### config.mk
export PLATFORM = asap7
export DESIGN_NAME = fifo_core
export DESIGN_NICKNAME = d
export VERILOG_FILES = /design/src/rtl/fifo_pkg.sv /design/src/rtl/fifo_flag_gen.sv /design/src/rtl/fifo_core.sv
export SDC_FILE = /design/constraint.sdc
export NUM_CORES = 1
export LEC_CHECK = 0
export BUFFER_PORTS_ARGS = -buffer_cell BUFx2_ASAP7_75t_R
export CORE_ASPECT_RATIO = 0.7
export CORE_MARGIN = 1.2
export CORE_UTILIZATION = 50
export CORNER = TC
export CTS_BUF_LIST = BUFx8_ASAP7_75t_R
export DETAILED_ROUTE_END_ITERATION = 16
export HOLD_SLACK_MARGIN = 3.0
export PLACE_DENSITY = 0.87
export SYNTH_ARGS = -nofsm -noshare
export SYNTH_HDL_FRONTEND = slang
export SYNTH_SLANG_ARGS = --single-unit
### constraint.sdc
# times in ps, capacitances in fF
create_clock -name clk -period 1290 [get_ports clk]
set_input_delay 193.5 -clock clk [delete_from_list [all_inputs] [get_ports clk]]
set_output_delay 193.5 -clock clk [all_outputs]
set_load 3 [all_outputs]
### src/rtl/fifo_pkg.sv
// ----------------------------------------------------------------------------
// fifo_pkg
//   Shared constants, types and the fill-level helper for the single-clock
//   FIFO (fifo_core) and its flag generator (fifo_flag_gen).
//   Contents: BIT_DEPTH, WIDTH, DEPTH, FULL, ALMOST_FULL, ALMOST_EMPTY,
//             word_t, ptr_t, buffer_t, fill_level().
// ----------------------------------------------------------------------------
package fifo_pkg;

    localparam int BIT_DEPTH    = 4;
    localparam int WIDTH        = 32;
    localparam int DEPTH        = 1 << BIT_DEPTH;
    localparam int FULL         = DEPTH - 1;
    localparam int ALMOST_FULL  = 10;
    localparam int ALMOST_EMPTY = 4;

    typedef logic [WIDTH-1:0]     word_t;
    typedef logic [BIT_DEPTH-1:0] ptr_t;
    typedef word_t [DEPTH-1:0]    buffer_t;

    // Occupancy from the pointer pair; the BIT_DEPTH-bit subtraction wraps
    // naturally, which is why one slot is always kept free.
    function automatic ptr_t fill_level(input ptr_t wr, input ptr_t rd);
        return ptr_t'(wr - rd);
    endfunction

endpackage

### src/rtl/fifo_flag_gen.sv
// ----------------------------------------------------------------------------
// fifo_flag_gen
//   Purely combinational status flags from the write/read pointers.
//   Also used by the FIFO checker model, so it carries no state.
//   Ports:
//     wr_ptr, rd_ptr  in   BIT_DEPTH  current pointers
//     empty           out  1          fill == 0
//     almost_empty    out  1          fill <= ALMOST_EMPTY
//     almost_full     out  1          fill >= ALMOST_FULL
//     full            out  1          fill == DEPTH-1
// ----------------------------------------------------------------------------
module fifo_flag_gen
    import fifo_pkg::*;
(
    input  ptr_t wr_ptr,
    input  ptr_t rd_ptr,
    output logic empty,
    output logic almost_empty,
    output logic almost_full,
    output logic full
);

    ptr_t fill;

    always_comb begin
        fill         = fill_level(wr_ptr, rd_ptr);
        empty        = (fill == '0);
        almost_empty = (fill <= ptr_t'(ALMOST_EMPTY));
        almost_full  = (fill >= ptr_t'(ALMOST_FULL));
        full         = (fill == ptr_t'(FULL));
    end

endmodule

### src/rtl/fifo_core.sv
// ----------------------------------------------------------------------------
// fifo_core
//   Synchronous single-clock FIFO storage with zero-latency read port.
//   Usable capacity is DEPTH-1 entries. Pointers and storage are exported so
//   a property checker can be bound directly.
//   Optional feature macro: FIFO_ERR_CNT_EN adds an 8-bit saturating count of
//   error cycles on port err_cnt.
//   Ports:
//     clk           in   1           clock, rising edge
//     reset         in   1           asynchronous, active-high
//     push / pop    in   1           write / read requests
//     data_in       in   WIDTH       write data
//     data_out      out  WIDTH       buffer[rd_ptr], combinational
//     empty, almost_empty, almost_full, full   out  status flags
//     error         out  1           illegal request this cycle
//     wr_ptr/rd_ptr out  BIT_DEPTH   pointers
//     buffer        out  DEPTH*WIDTH storage array
//     err_cnt       out  8           only with FIFO_ERR_CNT_EN
// ----------------------------------------------------------------------------
module fifo_core
    import fifo_pkg::*;
(
    input  logic    clk,
    input  logic    reset,
    input  logic    push,
    input  logic    pop,
    input  word_t   data_in,
    output word_t   data_out,
    output logic    empty,
    output logic    almost_empty,
    output logic    almost_full,
    output logic    full,
    output logic    error,
    output ptr_t    wr_ptr,
    output ptr_t    rd_ptr,
    output buffer_t buffer
`ifdef FIFO_ERR_CNT_EN
    ,
    output logic [7:0] err_cnt
`endif
);

    ptr_t    wr_ptr_q, wr_ptr_d;
    ptr_t    rd_ptr_q, rd_ptr_d;
    buffer_t buffer_q, buffer_d;
    logic    push_ok, pop_ok;

    fifo_flag_gen u_flags (
        .wr_ptr       (wr_ptr_q),
        .rd_ptr       (rd_ptr_q),
        .empty        (empty),
        .almost_empty (almost_empty),
        .almost_full  (almost_full),
        .full         (full)
    );

    always_comb begin
        // A simultaneous pop frees the slot, so a push into a full FIFO is legal then.
        push_ok  = push && (!full || pop);
        pop_ok   = pop && !empty;
        error    = (push && full && !pop) || (pop && empty);

        wr_ptr_d = wr_ptr_q;
        rd_ptr_d = rd_ptr_q;
        buffer_d = buffer_q;
        if (push_ok) begin
            buffer_d[wr_ptr_q] = data_in;
            wr_ptr_d           = wr_ptr_q + ptr_t'(1);
        end
        if (pop_ok) begin
            rd_ptr_d = rd_ptr_q + ptr_t'(1);
        end
    end

    always_ff @(posedge clk or posedge reset) begin
        if (reset) begin
            wr_ptr_q <= '0;
            rd_ptr_q <= '0;
        end else begin
            wr_ptr_q <= wr_ptr_d;
            rd_ptr_q <= rd_ptr_d;
        end
    end

    // Storage is deliberately not reset; emptiness is carried by the pointers.
    always_ff @(posedge clk) begin
        buffer_q <= buffer_d;
    end

    assign data_out = buffer_q[rd_ptr_q];
    assign wr_ptr   = wr_ptr_q;
    assign rd_ptr   = rd_ptr_q;
    assign buffer   = buffer_q;

`ifdef FIFO_ERR_CNT_EN
    logic [7:0] err_cnt_q, err_cnt_d;

    always_comb begin
        err_cnt_d = err_cnt_q;
        if (error && (err_cnt_q != 8'hFF)) begin
            err_cnt_d = err_cnt_q + 8'd1;
        end
    end

    always_ff @(posedge clk or posedge reset) begin
        if (reset) begin
            err_cnt_q <= '0;
        end else begin
            err_cnt_q <= err_cnt_d;
        end
    end

    assign err_cnt = err_cnt_q;
`endif

endmodule

==> reports/results.ini, run 1 <==
[yosys]
synth_ff_type = DFFHQNx1
synthCells = 3217
ys_types = 28
ys_ff_latch = 520
synth.avg_cell_area_um2 = 0.116
synth_most_common_cell = AO21x1
synthTopCellsByArea = DFFHQNx1 40%, AO21x1 16%, AND3x1 12%
synth.largest_area_cell = DFFHQNx1
ys_seq_area_frac = 0.408
synth_commonest_cells = 696 x AO21x1, 564 x INVx1, 514 x AND3x1, 512 x DFFHQNx1, 222 x BUFx2
ys_warn_count = 1
synth_top_area_share = 0.400
syn-cell-area_um2 = 373
synthArstFlopShare = 0.0154

[critical_path]
slowest_delay_ps = 113
r2r_end = buffer[176]$_DFFE_PP_
cp_num_buf_inv = 4
reg2reg_slack_ps = 554
cp_top_family = buffers and inverters
critical_path_class = reg2out
crit_chain = BUFx6f > BUFx10 > BUFx3 > AND2x2 > AO21x1 > AO21x1 > OAI22x1 > OA21x2 > BUFx2
path_max_fanout = 183
endpoint_kind = primary output
slowest_stage = BUFx3
cpMostUsedCell = AO21x1
setup.worst_path.start_class = register
critPathArrivalTime_ps = 756
regToRegStartpoint = rd_ptr[2]$_DFFE_PP0P_
reg2reg_depth = 9
critPathLaunch = rd_ptr[0]$_DFFE_PP0P_
required_ps = 1097

[clock_network]
cts_max_path_buffers = 3
cts_inserted_buffers = 58
clk_pin_slew_ps = 15
worstSkewPairLatency_ps = 93
cts-htree-levels = 2
cts_hold_buf = 0
cts_resized = 0
cts_tree = built
cts-root-buf = BUFx8
postCtsSetupRepairBufs = 0
cts_sinks = 520

[sta]
worst_slew_pin_slew_ps = 403
setup_viol_count_final = 0
fmax_mhz = 1050
finalSetupTns_ps = 0
skew_ps = 7.10
slew_violations = 135
fin_crit_ps = 950
hold_viol = 0
period_share = 0.736
hold-worst-slack_ps = 68.3
slew-limit-headroom = -0.260
rsz0062_at_grt = no

[min_path]
hold_class = reg2reg
hold_end = buffer[55]$_DFFE_PP_
holdCritStartpoint = buffer[55]$_DFFE_PP_
hold_path_depth = 2

[layout]
area_delta_synth_final_pct = 11.2
fin_util = 0.561
final_layout_size_suffix_gt1_frac = 0.308
fillerInstances = 3813
layout.nets = 3644
n_antenna_cell = 0
fin_area_um2 = 415

[placed_design]
gp_congestion = 0.647
placed_area_um2 = 399
dp_hpwl_um = 9250
port_buffers = 592

[drt]
drc = 0
wire_per_inst_um = 3.41
viasPerCell = 8.55
ant_nets = 0
wl_m3_um = 5070
drt_wl_total_um = 13200
route.m4.wl_um = 3100
drtPass1Iterations = 5
num_vias = 33000
wl_m2_um = 4500
drt_iter0_markers = 984

[global_routing]
grt_pass1_vias = 27100
grt_max_degree = 184
grt_pass1_wl_um = 18200
overflow = 0
grtUsageTotal = 0.169

[floorplan]
io_pins = 593
die_h_um = 25.3
die_x_um = 35.1
core_area_um2 = 740
core.rowCount = 84
die_area_um2 = 886
start_util = 0.505

[outcome]
status = complete, but fails checks
violations = slew limit

[power_and_ir_drop]
power_density_mw_per_mm2 = 8270
peakVddDrop_mv = 3.14
leakage_uw = 0.358
totalPowerFinal_uw = 3430

[run]
max_cap_viol_count = 0

state kept, by name, indices dropped and copies added (netlist names):
name,count
buffer,512
rd_ptr,4
wr_ptr,4
routing by layer:
layer  up-vias  share of wire  track usage
M3        3951           0.39        0.270
M7           -              0            0
M5          12          0.036       0.0352
M1       11300              -            -
M2       17100           0.34        0.416
M4         570           0.24        0.122
M6           0        0.00076            0
cell families (layout without fill, tap and decap cells):
logic type | Yosys count | count (layout) | share of synthesized area
fa+ha+maj | 1 | 1 | 0.000547
xor+xnor | 12 | 12 | 0.00523
buf+inv | 871 | 1296 | 0.139
other cells | 1 | 8 | 0.000117
flops | 520 | 520 | 0.408
compound gates | 964 | 964 | 0.248
simple gates | 848 | 848 | 0.199
layout make-up:
cell class              instances  area, µm²  area share
multi-input cells            1825        169       0.407
flip-flops and latches        520        152       0.367
repair buffers                628       47.6       0.115
inverters                     566       24.9      0.0599
clock buffers                  78       13.6      0.0329
well taps                     211       6.15      0.0148
clock inverters                24       1.20     0.00288
tie cells                       8      0.350    0.000843
worst max path at each step:
stage                     slack [ps]      endpoint  depth (start not counted)
after floorplan                  727         error                         12
after global placement           563  data_out[18]                          9
after detailed placement         554  data_out[18]                          9
after CTS                        457  data_out[18]                          9
after global routing             382  data_out[18]                          9
final                            340  data_out[14]                          9
power by group:
part,internal [µW],switching (µW),total (µW)
combinational,843,1170,2010
sequential,905,133,1040
clock,207,175,382
total,1960,1480,3430
through the flow:
step | cells | setup WS, ps
floorplan | 3224 | 727
global placement | 3756 | 563
detailed placement | 3756 | 554
CTS | 3858 | 457
global route | 3860 | 382
finish | 3860 | 340
cell usage in the layout (no fill, tap or decap), types with 32 or more instances in the layout:
| master | synthesis | routed |
|---|---|---|
| OA21x2 | 36 | 36 |
| INVx1 | 564 | 578 |
| OR3x1 | 44 | 44 |
| OA211x2 | 197 | 197 |
| AND3x1 | 514 | 514 |
| AND2x2 | 97 | 97 |
| AO21x1 | 696 | 696 |
| BUFx2 | 222 | 592 |
| OR2x2 | 65 | 65 |
| OAI22x1 | 32 | 32 |
| DFFHQNx1 | 512 | 512 |
| NAND2x1 | 124 | 124 |
| BUFx8 | 0 | 78 |
worst min-delay path: cells and delay by family (launching register included):
family | cells | cell delay [ps]
flops | 1 | 48
compound gates | 1 | 22
buf+inv | 1 | 12
Note: power is estimated with default switching activity, not from simulation.
==> inputs of run 2 (changes only) <==
--- a/config.mk
+++ b/config.mk
@@ -13,7 +13,7 @@
 export CTS_BUF_LIST = BUFx8_ASAP7_75t_R
 export DETAILED_ROUTE_END_ITERATION = 16
 export HOLD_SLACK_MARGIN = 3.0
-export PLACE_DENSITY = 0.87
+export PLACE_DENSITY = 0.9
 export SYNTH_ARGS = -nofsm -noshare
 export SYNTH_HDL_FRONTEND = slang
 export SYNTH_SLANG_ARGS = --single-unit
==> constraint.sdc (replaced) <==
# times in ps, capacitances in fF
create_clock -name clk -period 820 [get_ports clk]
set_input_delay 123 -clock clk [delete_from_list [all_inputs] [get_ports clk]]
set_output_delay 123 -clock clk [all_outputs]
set_load 3 [all_outputs]
==> run 2 against run 1 <==
  * The run now ends clean
  * Utilization fell by 0.12 points
  * Die area did not move
  * Sequential power rose by 56%
  * First-iteration DRC count fell by 17%
  * Sequential share of layout area rose by 0.081 points
  * Flip-flop and latch count did not move
  * Clock-buffer cell count fell by 5
  * Clock skew rose by 0.83 ps
  * Cell area fell by 0.22%
  * Routed wire length fell by 2.7%
  * Register-to-register slack got worse by 390 ps
  * Global-route usage fell by 0.46 points
  * Largest power group unchanged
  * Highest routed layer is now M7
==> reports/results.ini, run 2 (synthesis results as in run 1) <==
[layout]
final_layout_size_suffix_gt1_frac = 0.308
largest_register_ff_count = 512
area_delta_synth_final_pct = 10.9
instances_no_fill = 3862
n_antenna_cell = 0
final_common_cell = AO21x1
layout.nets = 3642
layout_common_cells = 696 x AO21x1, 592 x BUFx2, 579 x INVx1

[floorplan]
die_x_um = 35.1
die_h_um = 25.3
core.rowCount = 84
core_area_um2 = 740
io_pins = 593
die_area_um2 = 886
start_util = 0.505

[drt]
drt_iter0_markers = 818
route.m4.wl_um = 2940
drc = 0
drtPass1Iterations = 5
ant_nets = 0
viasPerCell = 8.47
wire_per_inst_um = 3.32
wl_m3_um = 5120
wl_m2_um = 4290
num_vias = 32700
drt_wl_total_um = 12800

[power_and_ir_drop]
power.switching_uw = 2320
leakage_uw = 0.356
power.internal_uw = 3050
p_sw_frac = 0.432
comb_power_share = 0.589
peakVddDrop_mv = 4.10
seqPwrFrac = 0.301
power_density_mw_per_mm2 = 13000
power_frac_clock = 0.110

[sta]
rsz0062_at_grt = no
hold_viol = 0
skew_ps = 7.94
setup_viol_count_final = 0
slew-limit-headroom = 0.00713
slew_violations = 0
fmax_mhz = 1410
worst_slew_pin_slew_ps = 318
period_share = 0.865
finalSetupTns_ps = 0
fin_ws_ps = 111
fin_crit_ps = 709

[clock_network]
cts-htree-levels = 2
cts_max_path_buffers = 3
cts_inserted_buffers = 59
cts_hold_buf = 0
cts_sinks = 520
cts-root-buf = BUFx8
cts_tree = built
worstSkewPairLatency_ps = 93
clk_pin_slew_ps = 17
cts_resized = 0
postCtsSetupRepairBufs = 0

[global_routing]
grt_pass1_vias = 27200
grt_max_degree = 153
overflow = 0
grt_pass1_wl_um = 17700
grtUsageTotal = 0.164

[critical_path]
path_max_fanout = 152
slowest_delay_ps = 75
reg2reg_depth = 10
endpoint_kind = primary output
critPathArrivalTime_ps = 586
path_depth = 10
setup.worst_path.start_class = register
critical_path_class = reg2out
crit_chain = BUFx10 > BUFx10 > NAND2x1 > OA211x2 > INVx1 > OA211x2 > INVx1 > AO21x1 > OA21x2 > BUFx2
slowest_stage = DFFASRHQNx1
cp_num_buf_inv = 5
required_ps = 697
cp_top_family = buffers and inverters

[placed_design]
dp_hpwl_um = 9160
gp_congestion = 0.634
dp_slack_ps = 173
dp_cells = 3754
port_buffers = 592

[run]
max_cap_viol_count = 0

[outcome]
status = finished, final reports clean

[min_path]
hold_class = in2async

[run 2: cell count changes in the layout (fill, tap and decap cells not counted), sizes merged]
cell  change
BUF       -8
INV      +10
[run 2: final cells by class]
class                      instances  area, µm²
tie                                8      0.350
tap                              211       6.15
sequential                       520        152
timing repair buffer             625       46.9
inverter                         566       24.9
clock inverter                    34       1.88
fill                            3881        326
multi-input combinational       1825        169
clock buffer                      73       12.8
[run 2: metrics by stage]
| stage | power (µW) | hold slack, ps | instance area (µm²) | util |
|---|---|---|---|---|
| 3_3_place_gp | 4720 | 67.2 | 399 | 0.540 |
| 5_1_grt | 5500 | 39.9 | 414 | 0.560 |
| 3_5_place_dp | 4740 | 67.5 | 399 | 0.540 |
| 6_report | 5370 | 46.9 | 414 | 0.560 |
| 2_1_floorplan | 3970 | 79.3 | 374 | - |
| 4_1_cts | 5310 | 41.9 | 414 | 0.559 |
[run 2: per-layer routing]
layer | global-route usage | share of wire | up-vias
M1 | - | - | 11300
M6 | 0.000278 | 0.00031 | 4
M2 | 0.395 | 0.34 | 17100
M3 | 0.274 | 0.40 | 3755
M7 | 0.000189 | 0.000078 | -
M4 | 0.115 | 0.23 | 547
M5 | 0.0322 | 0.035 | 7
[run 2: worst paths after layout]
check | from | slack, ps | end
setup / recovery | rd_ptr[0]$_DFFE_PP0P_ | 111 | data_out[29]
hold / removal | reset | 47 | rd_ptr[1]$_DFFE_PP0P_
setup reg to reg | rd_ptr[0]$_DFFE_PP0P_ | 169 | buffer[210]$_DFFE_PP_
hold reg to reg | buffer[310]$_DFFE_PP_ | 68 | buffer[310]$_DFFE_PP_
max in group asynchronous | reset | 751 | rd_ptr[0]$_DFFE_PP0P_
min in group clk | buffer[310]$_DFFE_PP_ | 68 | buffer[310]$_DFFE_PP_
[run 2: power by group through the flow]
stage / clock network, µW / registers [µW] / logic, µW
4_1_cts: 583 / 1620 / 3110
5_1_grt: 609 / 1630 / 3250
2_1_floorplan: 0 / 1620 / 2350
6_report: 590 / 1620 / 3160
3_5_place_dp: 0 / 1640 / 3100
3_3_place_gp: 0 / 1640 / 3080
